===== config.mk =====
export PLATFORM = ihp-sg13g2
export DESIGN_NAME = fetch_unit
export DESIGN_NICKNAME = d
export VERILOG_FILES = /design/src/rtl/mips_pkg.sv /design/src/rtl/npc_calc.sv /design/src/rtl/fetch_unit.sv
export SDC_FILE = /design/constraint.sdc
export NUM_CORES = 1
export LEC_CHECK = 0
export BUFFER_PORTS_ARGS = -buffer_cell sg13g2_buf_2
export CAP_MARGIN = 20
export CELL_PAD_IN_SITES_DETAIL_PLACEMENT = 2
export CELL_PAD_IN_SITES_GLOBAL_PLACEMENT = 2
export CORE_ASPECT_RATIO = 0.9
export CORE_MARGIN = 20
export CORE_UTILIZATION = 30
export DETAILED_ROUTE_END_ITERATION = 10
export GPL_TIMING_DRIVEN = 0
export PLACE_DENSITY = 0.69
export SYNTH_ARGS = -nofsm -noshare
export SYNTH_HDL_FRONTEND = slang
export SYNTH_SLANG_ARGS = --single-unit

===== constraint.sdc =====
create_clock -name clk -period 5.1 [get_ports clk]
set_clock_uncertainty 0.1 [all_clocks]
set_input_delay 0.51 -clock clk [delete_from_list [all_inputs] [get_ports clk]]
set_output_delay 0.51 -clock clk [all_outputs]
set_load 0.01 [all_outputs]

===== src/rtl/mips_pkg.sv =====
// Shared definitions for the MIPS front end: reset PC, bubble word,
// next-PC selector encodings and the fetch FSM state type.
package mips_pkg;

    localparam logic [31:0] PC_RESET = 32'h0000_3000;
    localparam logic [31:0] NOP      = 32'h0000_0000;

    typedef enum logic [1:0] {
        NPC_SEQ = 2'b00,
        NPC_BR  = 2'b01,
        NPC_J   = 2'b10,
        NPC_JR  = 2'b11
    } npc_sel_e;

    typedef enum logic {
        S_REQ  = 1'b0,
        S_HOLD = 1'b1
    } fetch_state_e;

endpackage


===== src/rtl/npc_calc.sv =====
// D-stage redirect decision and target address for branch, j/jal and jr.
// Validity and stall qualification are applied by the caller.
module npc_calc
    import mips_pkg::*;
(
    input  logic [31:0] D_Instr,
    input  logic [31:0] D_PC,
    input  logic [1:0]  npc_sel,
    input  logic        br_taken,
    input  logic [31:0] D_rs_val,
    output logic        redirect,
    output logic [31:0] target
);

    logic [31:0] pc_plus4;
    logic [31:0] br_offset;
    logic        unused_opcode;

    assign pc_plus4      = D_PC + 32'd4;
    assign br_offset     = {{14{D_Instr[15]}}, D_Instr[15:0], 2'b00};
    assign unused_opcode = ^D_Instr[31:26];

    always_comb begin
        redirect = 1'b0;
        target   = pc_plus4;
        case (npc_sel)
            NPC_BR: begin
                redirect = br_taken;
                target   = pc_plus4 + br_offset;
            end
            NPC_J: begin
                redirect = 1'b1;
                target   = {pc_plus4[31:28], D_Instr[25:0], 2'b00};
            end
            NPC_JR: begin
                redirect = 1'b1;
                target   = D_rs_val;
            end
            default: begin
                redirect = 1'b0;
            end
        endcase
    end

endmodule


===== src/rtl/fetch_unit.sv =====
// Instruction fetch stage with F/D pipeline register: handshaked IMEM,
// one-entry stall buffer and delay-slot-aware redirect handling.
module fetch_unit
    import mips_pkg::*;
(
    input  logic        clk,
    input  logic        reset,
    input  logic        stall,
    input  logic [1:0]  npc_sel,
    input  logic        br_taken,
    input  logic [31:0] D_rs_val,
    output logic        im_req,
    output logic [31:0] im_addr,
    input  logic        im_ack,
    input  logic [31:0] im_rdata,
    output logic [31:0] D_Instr,
    output logic [31:0] D_PC,
    output logic        D_valid
);

    fetch_state_e state, state_n;
    logic [31:0]  pc, pc_n;
    logic [31:0]  buf_instr, buf_instr_n;
    logic [31:0]  buf_pc, buf_pc_n;
    logic         pend_vld, pend_vld_n;
    logic [31:0]  pend_tgt, pend_tgt_n;
    logic [31:0]  d_instr_n, d_pc_n;
    logic         d_valid_n;
    logic         redirect;
    logic [31:0]  target;
    logic         take;

    npc_calc u_npc_calc (
        .D_Instr  (D_Instr),
        .D_PC     (D_PC),
        .npc_sel  (npc_sel),
        .br_taken (br_taken),
        .D_rs_val (D_rs_val),
        .redirect (redirect),
        .target   (target)
    );

    // Reset gates the request combinationally so an in-flight fetch drops at once.
    assign im_req  = reset && (state == S_REQ);
    assign im_addr = pc;
    assign take    = D_valid && !stall && redirect;

    always_ff @(posedge clk or negedge reset) begin
        if (!reset) begin
            state     <= S_REQ;
            pc        <= PC_RESET;
            buf_instr <= NOP;
            buf_pc    <= 32'd0;
            pend_vld  <= 1'b0;
            pend_tgt  <= 32'd0;
            D_Instr   <= NOP;
            D_PC      <= 32'd0;
            D_valid   <= 1'b0;
        end else begin
            state     <= state_n;
            pc        <= pc_n;
            buf_instr <= buf_instr_n;
            buf_pc    <= buf_pc_n;
            pend_vld  <= pend_vld_n;
            pend_tgt  <= pend_tgt_n;
            D_Instr   <= d_instr_n;
            D_PC      <= d_pc_n;
            D_valid   <= d_valid_n;
        end
    end

    always_comb begin
        state_n     = state;
        pc_n        = pc;
        buf_instr_n = buf_instr;
        buf_pc_n    = buf_pc;
        pend_vld_n  = pend_vld;
        pend_tgt_n  = pend_tgt;
        d_instr_n   = D_Instr;
        d_pc_n      = D_PC;
        d_valid_n   = D_valid;
        case (state)
            S_REQ: begin
                if (im_ack) begin
                    // A redirect seen together with the slot's ack overrides sequential PC.
                    if (take)          pc_n = target;
                    else if (pend_vld) pc_n = pend_tgt;
                    else               pc_n = pc + 32'd4;
                    pend_vld_n = 1'b0;
                    if (!stall) begin
                        d_instr_n = im_rdata;
                        d_pc_n    = pc;
                        d_valid_n = 1'b1;
                    end else begin
                        buf_instr_n = im_rdata;
                        buf_pc_n    = pc;
                        state_n     = S_HOLD;
                    end
                end else begin
                    // Delay slot still in flight: park the target until it lands.
                    if (take) begin
                        pend_vld_n = 1'b1;
                        pend_tgt_n = target;
                    end
                    if (!stall) begin
                        d_instr_n = NOP;
                        d_pc_n    = pc;
                        d_valid_n = 1'b0;
                    end
                end
            end
            S_HOLD: begin
                if (!stall) begin
                    d_instr_n = buf_instr;
                    d_pc_n    = buf_pc;
                    d_valid_n = 1'b1;
                    state_n   = S_REQ;
                    if (take) pc_n = target;
                end
            end
            default: begin
                state_n = S_REQ;
            end
        endcase
    end

endmodule


# Yosys cells after proc, flatten, opt, wreduce, memory -nomap -nowiden
# Cells that the tools add are included.
# word_totals
ff_bits,195
input_bits,71
out_inout_bits,98
elab_cells,58
# classes
add_sub_neg,3
eq_ne,8
n_mux,25
bitwise,2
reduce_logical,11
# ops
operator,count
$mux W32,11
$pmux W32 S2,3
$pmux W32 S3,1
$add A32 B3 Y32 const B,2
$add A32 B32 Y32,1
$reduce_and A3 Y1,3
$mux W1,7
$ne A2 B2 Y1 const B,3
$pmux W1 S2,3
$eq A2 B2 Y1 const B,2
$reduce_and A2 Y1,2
$logic_and A1 B1 Y1,3
$ne A3 B3 Y1 const B,1
$eq A2 B1 Y1 const B,1
$ne A2 B1 Y1 const B,1
$not A1 Y1,2
$reduce_bool A2 Y1,1
$reduce_or A2 Y1,1
$logic_not A1 Y1,1

# Longest topological paths before layout
# Gate-level depths: netlist of run 1.
# logic_depth
word_depth,7
ltp_mapped,17
depth_no_buf,11

# Modules after synthesis
# Synthesis of run 1 repeated with hierarchy kept, for this count alone.
# hier_totals
hier_cells,1477
area_unflattened_um2,22879.1
# modules_own_cells
mod,instances,cells_each,area_per_inst_um2,seq_area_each_um2
fetch_unit,1,881,16738.0,9552.8
npc_calc,1,596,6141.1,0.0

# Worst setup path after synthesis of run 1
# No wires, ideal clock.
# synth_path
path_kind,register to register
from,register D_PC[4]
to,register pc[27] (netlist: im_addr[27])
setup_ns,0.117
t_arrival_ns,2.132
required_ns,4.883
path_slack_ns,2.751
path_stages_with_launch,15
path_buffers,4
period_less_slack_ns,2.349
path_cell_list,dfrbpq_1 > buf_8 > nand3_1 > buf_4 > buf_4 > nor4_2 > xnor2_1 > mux2_1 > nor4_1 > a221oi_1 > buf_4 > or4_1 > and4_1 > nor4_2 > a21o_1
# synth_via
elab_chain_len,6
word_cells_on_any_way,8
classes_between,add/sub: 2; mux: 6
# synth_rtl
element,line,rtl
from (decl),fetch_unit.sv:17,"output logic [31:0] D_PC,"
from (signal assigned),fetch_unit.sv:67,D_PC <= d_pc_n;
$add A32 B3 Y32 *,npc_calc.sv:19,assign pc_plus4 = D_PC + 32'd4;
$add A32 B32 Y32,npc_calc.sv:29,target = pc_plus4 + br_offset;
$pmux W32 S3 *,npc_calc.sv:26,case (npc_sel)
$mux W32 (on tied branches),"fetch_unit.sv:118, fetch_unit.sv:86",
$mux W32 (on tied branches),"fetch_unit.sv:113, fetch_unit.sv:84",
$pmux W32 S2 *,fetch_unit.sv:82,case (state)
to (signal assigned),fetch_unit.sv:61,pc <= pc_n;
to (decl),fetch_unit.sv:22,"logic [31:0] pc, pc_n;"
# Mark *: on every way between the ends. The rest lies on a longest branch, timed or not. The select of a mux whose other input is x is not followed.
# A chain may end at the register's enable or synchronous reset.

# Worst setup path after layout of run 1
# layout_path
from,register D_PC[2]
to,register pc[29] (netlist: im_addr[29])
# Same word-level chain as after synthesis.

==> flow_results.org, run 1 <==
** Global routing
- Global-route wire length before repair :: 123000 um
- GR Layer Usage Metal4 :: 0.125%
- The total overflow left after global routing is 0.
- In the global route stage, Metal3 resource usage came out at 19.4%.
- In the global route stage, Metal2 resource usage came out at 25.2%.
- The number of global-route vias before repair is 14255.
- Metal2 is the most crowded layer.
- Antenna violations before repair :: 0
- Entering global routing, the biggest net connects 17 pins.
- Across every metal layer, demand over resource in global routing totals 11.1%.

** STA
- Post-route minimum period :: 3550 ps
- Adding up every negative setup slack in the final design gives 0 ps.
- Unrepaired setup endpoints after global routing :: no
- The max-slew violation total from the final report came to 0.
- The final critical path takes up 69.6% of the cycle.
- Hold Fails Final Rpt :: 0
- Transition time at the pin with the least slew margin :: 681 ps
- The worst pin sits at a relative slew slack of 72.8%.
- Number of failing setup endpoints in the final timing report :: 0
- Max Clk Rate :: 282 MHz
- Pins over their fanout limit :: 1

** Die
- The initial utilization of the core area, before any placement, comes to 30.4%.
- Die outline area :: 102000 sq um
- Floorplan die width :: 334 um
- In this run the vertical extent of the chip is 304 um.
- 169 I/O pins were placed.
- During tapcell insertion the tool placed 0 well taps.
- Core Rows :: 69
- The region available for standard cell placement spans 76500 sq um.

** Logic synthesis
- After synthesis, the netlist uses 35 different library cells.
- Flop and latch count out of synthesis :: 195
- Synthesis produced 1572 cells.
- For this run, the number of Yosys warnings is 1.
- Summing the sequential cell areas from Yosys gives 41.0% of the chip area.
- Total nets after synthesis :: 1643
- Averaged over all synthesized cells, the footprint is 14.8 sq um.
- The most used flip-flop cell after synthesis is sg13g2_dfrbpq_1.
- After synthesis the cells add up to 23300 sq um.

** Power
- Power density over cell area :: 234 nW/um^2
- Cell leakage power :: 3140 nW
- IR analysis of the VDD net gives a maximum drop of 4.33 mV.

** Routing
- After detailed routing, the average wire length per cell comes to 45.5 um.
- For this block, the via count after detailed routing is 13294.
- In the routed layout, each cell is associated on average with a via count of 6.92.
- Once detail routing completed, the nets flagged for antenna violations numbered 0.
- After detailed routing, the number of remaining DRC violations is 0.
- First-iteration detailed-routing DRC count :: 727
- Total Routed Length :: 87300 um
- Detailed Routing Iterations Pass 1 :: 4

** Status
- Violations in the final reports :: max-fanout violations
- The run finished, with violations left.

** Place
- Dpl hpwl :: 71800 um
- The congestion estimate from routability-driven global placement came to 0.528.
- After detailed placement, the total cell area comes to 25700 sq um.
- Port buffering added 166 buffers.

** Worst hold path
- The worst hold path begins at pend_tgt[4]$_DFFE_PN0P_.
- Counting instances, the worst hold path has a depth of 2.
- The worst hold path belongs to the class reg -> reg.

** Clocking
- The later pin in the worst-skew pair is clocked with a latency of 300 ps.
- Number of cells upsized or downsized after cts :: 0
- TritonCTS built the clock tree.
- Cts hold-fix bufs :: 0
- The H-tree was split into 5 levels.
- The number of clock buffers added by TritonCTS is 49.
- Post-CTS Setup Bufs :: 0
- The tree is rooted in a sg13g2_buf_16.
- After clock tree synthesis, the clock-pin slew on the worst setup and hold paths is 20 ps.
- Clock Sink Count :: 195
- Clock tree buffer depth :: 3

** Layout
- Count of filler cells inserted in the layout :: 5287
- For this run, the post-layout net count is 1990.
- Fraction of layout cells with a size suffix above 1 :: 13.7%
- Final Cell Area :: 28000 sq um
- The area growth from synthesis to layout is 20.1%.
- The number of antenna diodes in the final layout is 0.

** Worst setup path
- Max Fanout on Critical Path :: 8
- The worst setup path is launched from a register.
- STA classifies the critical path endpoint as a register.
- The critical path starts at D_PC[2]$_DFFE_PN0P_.
- R2R depth :: 17
- Critical path arrival :: 3610 ps
- The worst register-to-register path begins at D_PC[2]$_DFFE_PN0P_.
- Kind of critical path :: reg -> reg
- Data on the critical path is required at its endpoint by 5160 ps.

** Flow run
- Max-cap violations in this run came to 0.
[cell usage in the layout, fill, tap and decap left out, drive strengths merged]
| cell | Yosys | final |
|---|---|---|
| or3 | 7 | 7 |
| nor2b | 9 | 9 |
| and4 | 14 | 14 |
| nand2b | 18 | 18 |
| mux2 | 105 | 105 |
| nand3b | 6 | 6 |
| a21oi | 115 | 115 |
| nand3 | 58 | 58 |
| buf | 172 | 517 |
| xor2 | 23 | 23 |
| and2 | 47 | 47 |
| inv | 50 | 53 |
| nand4 | 25 | 25 |
| nor3 | 37 | 37 |
| o21ai | 165 | 165 |
| nand2 | 211 | 211 |
| or2 | 15 | 15 |
| nor2 | 100 | 100 |
| xnor2 | 47 | 47 |
| a221oi | 35 | 35 |
| a21o | 14 | 14 |
| and3 | 13 | 13 |
| dfrbpq | 195 | 195 |
| or4 | 10 | 10 |
| nor4 | 22 | 22 |
| a22oi | 59 | 59 |
[layout make-up]
cell class	instances	area, sq um	share of cell area [%]
multi-input combinational	1155	12000	43.0
sequential	195	9550	34.2
timing repair buffer	296	2450	8.76
clock buffer	49	2220	7.95
buffer	172	1430	5.11
inverter	50	272	0.973
clock inverter	3	16.3	0.0584
[registers in the layout, summed over array words and instances, names as in the netlist]
register	flops
D_Instr	32
D_PC	32
D_valid	1
buf_instr	32
buf_pc	32
im_addr	32
pend_tgt	32
pend_vld	1
state	1
[stage by stage]
step                power (mW)  instances  util (%)  hold WS, ps  setup slack, ps
global route              6.81       1920      36.6          195             1300
floorplan                 3.80       1572         -          160             2750
finish                    6.54       1920      36.6          182             1550
detailed placement        4.54       1868      33.6          178             1630
CTS                       6.55       1920      36.6          184             1600
global placement          4.44       1738      32.4          170             1520
[worst max-delay path, stage by stage, from the launching register on]
cell and delay, ps:
sg13g2_dfrbpq_1 190, sg13g2_buf_8 80, sg13g2_buf_1 160, sg13g2_nand3_1 110
sg13g2_buf_4 130, sg13g2_buf_4 90, sg13g2_buf_1 190, sg13g2_nor4_2 270
sg13g2_xnor2_1 280, sg13g2_mux2_1 240, sg13g2_nor4_1 290, sg13g2_a221oi_1 140
sg13g2_buf_2 120, sg13g2_buf_1 170, sg13g2_a22oi_1 180, sg13g2_mux2_1 210
sg13g2_a221oi_1 310, sg13g2_o21ai_1 130
[synthesized netlist by cell type (4+ instances only)]
library cell | count | area (sq um)
sg13g2_o21ai_1 | 165 | 1500
sg13g2_nor2_1 | 98 | 711
sg13g2_nand3_1 | 58 | 526
sg13g2_dfrbpq_1 | 195 | 9550
sg13g2_buf_2 | 16 | 145
sg13g2_or3_1 | 7 | 88.9
sg13g2_nor2b_1 | 9 | 81.6
sg13g2_a22oi_1 | 59 | 640
sg13g2_buf_4 | 12 | 174
sg13g2_nor3_1 | 35 | 318
sg13g2_xor2_1 | 23 | 334
sg13g2_nor4_1 | 14 | 152
sg13g2_or4_1 | 10 | 145
sg13g2_and3_1 | 12 | 152
sg13g2_mux2_1 | 105 | 1910
sg13g2_a221oi_1 | 35 | 508
sg13g2_nand2b_1 | 18 | 163
sg13g2_and2_1 | 46 | 417
sg13g2_and4_1 | 14 | 203
sg13g2_buf_1 | 140 | 1020
sg13g2_nand2_1 | 211 | 1530
sg13g2_or2_1 | 15 | 136
sg13g2_xnor2_1 | 47 | 682
sg13g2_inv_1 | 50 | 272
sg13g2_nand4_1 | 25 | 272
sg13g2_nand3b_1 | 6 | 76.2
sg13g2_nor4_2 | 8 | 174
sg13g2_a21o_1 | 14 | 178
sg13g2_a21oi_1 | 113 | 1030
sg13g2_buf_8 | 4 | 94.3
[routing by layer]
layer	wire, um	part of all wire, %	vias up
Metal1	-	-	6327
Metal2	42600	49	6646
Metal3	42400	49	307
Metal4	2170	2.5	14
Metal5	187	0.21	-
[path summary, 6_finish.rpt]
kind,endpoint,slack [ps]
max,im_addr[29]$_DFFE_PN0P_,1550
min,pend_tgt[4]$_DFFE_PN0P_,180
max reg2reg,im_addr[29]$_DFFE_PN0P_,1550
min reg2reg,pend_tgt[4]$_DFFE_PN0P_,180
max in group asynchronous,D_Instr[17]$_DFFE_PN0P_,3270
min in group asynchronous,D_PC[22]$_DFFE_PN0P_,840
[report_power, final]
group	internal, mW	switching (mW)	total, mW
Combinational	0.680	1.06	1.74
Clock	1.39	0.604	2.00
Sequential	2.62	0.184	2.80
[cells by family (layout without fill, tap and decap cells)]
| family | Yosys count | after routing | share of synthesized area [%] |
|---|---|---|---|
| multiplexers | 105 | 105 | 8.18 |
| XOR/XNOR | 70 | 70 | 4.36 |
| AO/OA/AOI/OAI | 388 | 388 | 16.7 |
| flip-flops | 195 | 195 | 41.0 |
| buffers and inverters | 222 | 570 | 7.31 |
| AND/OR/NAND/NOR | 592 | 592 | 22.5 |
No activity file was read; power rests on OpenSTA's default activity.
==> inputs of run 2 (changes only) <==
--- a/config.mk
+++ b/config.mk
@@ -5,6 +5,7 @@
 export SDC_FILE = /design/constraint.sdc
 export NUM_CORES = 1
 export LEC_CHECK = 0
+export ABC_AREA = 1
 export BUFFER_PORTS_ARGS = -buffer_cell sg13g2_buf_2
 export CAP_MARGIN = 20
 export CELL_PAD_IN_SITES_DETAIL_PLACEMENT = 2
@@ -14,7 +15,7 @@
 export CORE_UTILIZATION = 30
 export DETAILED_ROUTE_END_ITERATION = 10
 export GPL_TIMING_DRIVEN = 0
-export PLACE_DENSITY = 0.69
+export PLACE_DENSITY = 0.74
 export SYNTH_ARGS = -nofsm -noshare
 export SYNTH_HDL_FRONTEND = slang
 export SYNTH_SLANG_ARGS = --single-unit
==> constraint.sdc (replaced) <==
create_clock -name clk -period 3.1 [get_ports clk]
set_clock_uncertainty 0.1 [all_clocks]
set_input_delay 0.31 -clock clk [delete_from_list [all_inputs] [get_ports clk]]
set_output_delay 0.31 -clock clk [all_outputs]
set_load 0.01 [all_outputs]
==> run 2 against run 1 <==
Via count shrank 3.8%. Utilization is 3.2 points higher. Area after synthesis is 13% lower. Cell area decreased by 6.2%. Highest routed layer unchanged. Sequential power is 61% higher. Clock-buffer cell count did not move. The run ends with max-fanout violations, negative setup slack unresolved. Setup slack got worse by 2400 ps. Register-to-register slack worse by 2400 ps.
==> flow_results.org, run 2 <==
** Logic synthesis
- The register area share after synthesis is 47.4% (+6.4 points).
- Synth Instances :: 1375 (-13%)
- Most frequent cells after synthesis :: sg13g2_nand2_1 (232), sg13g2_dfrbpq_1 (195), sg13g2_a21oi_1 (130), sg13g2_o21ai_1 (130), sg13g2_inv_1 (129)
- sg13g2_dfrbpq_1 takes more of the synthesized area than any other cell.
- Predominant post-synthesis flop cell :: sg13g2_dfrbpq_1
- Most frequent cell after synthesis :: sg13g2_nand2_1
- The number of nets in the synthesized netlist was 1446 (-12%).
- Sorting the synthesized cells by area gives the leading types as sg13g2_dfrbpq_1 (47%), sg13g2_nand2_1 (8.4%), sg13g2_a21oi_1 (5.9%).
- The number of synthesized register bits was 195 (unchanged).
- Post-synth design cell area :: 20100 sq um (-13%)
- The synthesized area divided by synthesized cell count came to 14.7 sq um (-1.1%).
- The number of distinct library cells after synthesis was 30 (-14%).
- Top-area cell type share of the netlist area :: 47.4% (+6.4 points)
- Count of synthesis-stage warnings from yosys :: 1 (unchanged)

** Power
- Worst vdd ir :: 10.4 mV (+140%)
- Total power consumption of the routed design :: 9.47 mW (+45%)
- The power density of the placed cells was 361 nW/um^2 (+54%).
- Cell leakage power :: 2600 nW (-17%)

** Clocking
- The tree is rooted in a sg13g2_buf_8.
- The clock sink count was 195 (unchanged).
- The clock-pin transition on the worst setup and hold timing paths is 30 ps (about the same).
- TritonCTS clock tree :: built
- Clk Latency, worst-skew pair :: 400 ps (+100 ps)
- Clock tree buffer depth :: 3 (unchanged)
- Number of H-tree levels :: 5 (unchanged)
- The number of buffers created by CTS came to 49 (unchanged).

** Worst setup path
- STA classifies the critical path startpoint as a register.
- Among all stages on the critical path, the largest delay is contributed by sg13g2_nand4_1.
- Max Fanout on Critical Path :: 5 (-3)
- Required time of the critical path :: 3270 ps (-1890 ps)
- The critical path is of the reg -> reg type.
- STA classifies the critical path endpoint as a register.
- The arrival time of the worst setup path was 4130 ps (+520 ps).
- The most numerous cell type found on the critical path is sg13g2_nand2_2.
- Delay of the slowest cell on the worst path :: 220 ps (-90 ps)

** Status
- Result of the run :: complete, but fails checks
- Violations in the final reports :: max-fanout violations, negative setup slack

** Routing
- The first-pass iteration count of the detailed router was 5 (+1).
- First-iteration detailed-routing DRC count :: 901 (+24%)
- Vias :: 12785 (-3.8%)
- The final wirelength was 85000 um (-2.6%).
- DR WL/cell :: 44.2 um (-2.7%)
- The number of antenna-violating nets in the routed design is 0 (unchanged).
- The number of vias per cell is 6.65 (-3.9%).
- DRC violation count after routing :: 0 (unchanged)

** STA
- Share of the clock period used by the worst path after layout :: 128% (+58 points)
- The measured slew at the worst slew-check pin was 528 ps (-153 ps).
- Unrepaired setup endpoints after global routing :: yes
- Hold Fails Final Rpt :: 0 (unchanged)
- Post-route minimum period :: 3960 ps (+408 ps)
- Min setup slack post-route :: -856 ps (-2410 ps)
- Hold Worst Slack :: 28.7 ps (-154 ps)
- The number of max-fanout violations in the final report was 1 (unchanged).
- Max-slew violation count :: 0 (unchanged)
- Worst-case headroom to the max-slew limit :: 79.0% (+6.1 points)
- The maximum achievable frequency was 253 MHz (-10%).
- The total setup violations reported at the end of the flow is 36 (+36).

** Die
- The die outline width came to 313 um (-6.1%).
- Effective utilization at floorplan :: 30.5% (+0.11 points)
- Number of top-level design ports :: 169 (unchanged)
- The core outline area came to 66000 sq um (-14%).
- The number of tap cells inserted is 0 (unchanged).
- The height of the die was 286 um (-6.1%).
- Die outline area :: 89500 sq um (-12%)
- The number of rows in the core area was 64 (-7.2%).

** Layout
- The proportion of layout cells with a drive suffix above 1 came to 20.9% (+7.2 points).
- The total number of nets in the final design was 1992 (+0.10%).
- Final Non-Filler Cells :: 1922 (+0.10%)
- The number of diodes is 0 (unchanged).
- The area taken by flip-flops and latches was 9560 sq um (about the same).
- Most frequent standard cell in the layout excluding fill and tap cells :: sg13g2_buf_1
- The area growth from synthesis to layout is 30.2%.
- Multi-input gate area in the final layout :: 9340 sq um (-22%)
- The count of filler cells inserted in the layout came to 4489 (-15%).
- The library cells used most frequently in the layout, excluding fill and tap cells, are sg13g2_buf_1 (348), sg13g2_nand2_1 (199), sg13g2_buf_2 (193).

** Global routing
- Antenna violations before repair :: 0 (unchanged)
- Via count of the first global-routing pass :: 13356 (-6.3%)
- The aggregate global-route resource usage was 12.3% (+1.2 points).
- The total global routing overflow is 0 (unchanged).
- Pin count of the biggest net entering global routing :: 17 (unchanged)
- Global-route wire length before repair :: 120000 um (-2.5%)

** Place
- The number of cells in the design after placement came to 1645 (-12%).
- The sum of net half-perimeters after detailed placement came to 61200 um (-15%).
- The number of port buffers came to 165 (-0.60%).
- The routability-driven placement congestion ratio is 0.532 (+0.72%).

** Worst hold path
- The worst hold path belongs to the class in -> reg.

** Flow run
- The number of max-cap violations came to 0 (unchanged).
run 2: path summary, 6_finish.rpt:
path / startpoint / to / slack, ps / depth (start not counted)
setup / recovery: D_PC[2]$_DFFE_PN0P_ / pend_tgt[29]$_DFFE_PN0P_ / -860 / 37
hold / removal: im_rdata[29] / buf_instr[29]$_DFFE_PN0P_ / 30 / 2
setup reg to reg: D_PC[2]$_DFFE_PN0P_ / pend_tgt[29]$_DFFE_PN0P_ / -860 / 37
hold reg to reg: buf_pc[3]$_DFFE_PN0P_ / buf_pc[3]$_DFFE_PN0P_ / 190 / 2
max in group asynchronous: reset / buf_pc[4]$_DFFE_PN0P_ / 1750 / 5
min in group asynchronous: reset / buf_pc[14]$_DFFE_PN0P_ / 310 / 2
run 2: cell families after synthesis:
group           Yosys count  share of synthesized area, %
flops                   195                          47.4
compound gates          380                          18.6
simple gates            476                          19.2
buf+inv                 237                          7.59
mux                      54                          4.86
xor+xnor                 33                          2.38
run 2: critical path, delay by kind of cell, from the launching register on:
| kind | cells | cell delay [ps] |
|---|---|---|
| AOI/OAI and AO/OA | 2 | 120 |
| xor gates and xnor gates | 1 | 160 |
| buffers and inverters | 5 | 450 |
| DFF | 1 | 210 |
| muxes | 1 | 110 |
| and+or+nand+nor | 28 | 2730 |
run 2: final cells by class:
type | instances | share of cell area (%)
plain buffers | 81 | 2.33
clock inverters | 3 | 0.0623
flip-flops and latches | 195 | 36.5
inverters | 155 | 3.49
repair buffers | 496 | 16.3
multi-input cells | 943 | 35.6
clock buffers | 49 | 5.74
run 2: where the power goes:
group / switching, mW / internal, mW / total, mW
Clock: 0.888 / 1.54 / 2.43
Combinational: 1.53 / 0.998 / 2.53
Sequential: 0.311 / 4.20 / 4.51
Total: 2.73 / 6.73 / 9.47
run 2: what timing repair did:
action                                  CTS  global route
endpoints found under the setup margin   25            40
pin swaps                                25            65
resized for setup                        35            74
hold endpoints to repair                 29             4
hold buffers                             24             4
setup buffers                           207           115
run 2: stage by stage:
stage,TNS (ps),setup WS [ps],instance area (sq um),utilization [%]
floorplan,0,38.5,20100,-
global placement,-27630,-574,21600,32.8
detailed placement,-10040,-714,22400,34.0
CTS,-13440,-522,25800,39.2
global route,-25920,-1080,26200,39.8
finish,-18940,-856,26200,39.8
run 2: metal layers:
metal | GRT usage, % | routed length [um]
Metal2 | 29.3 | 42000
Metal3 | 19.6 | 38100
Metal4 | 1.08 | 4470
Metal5 | 0.252 | 465
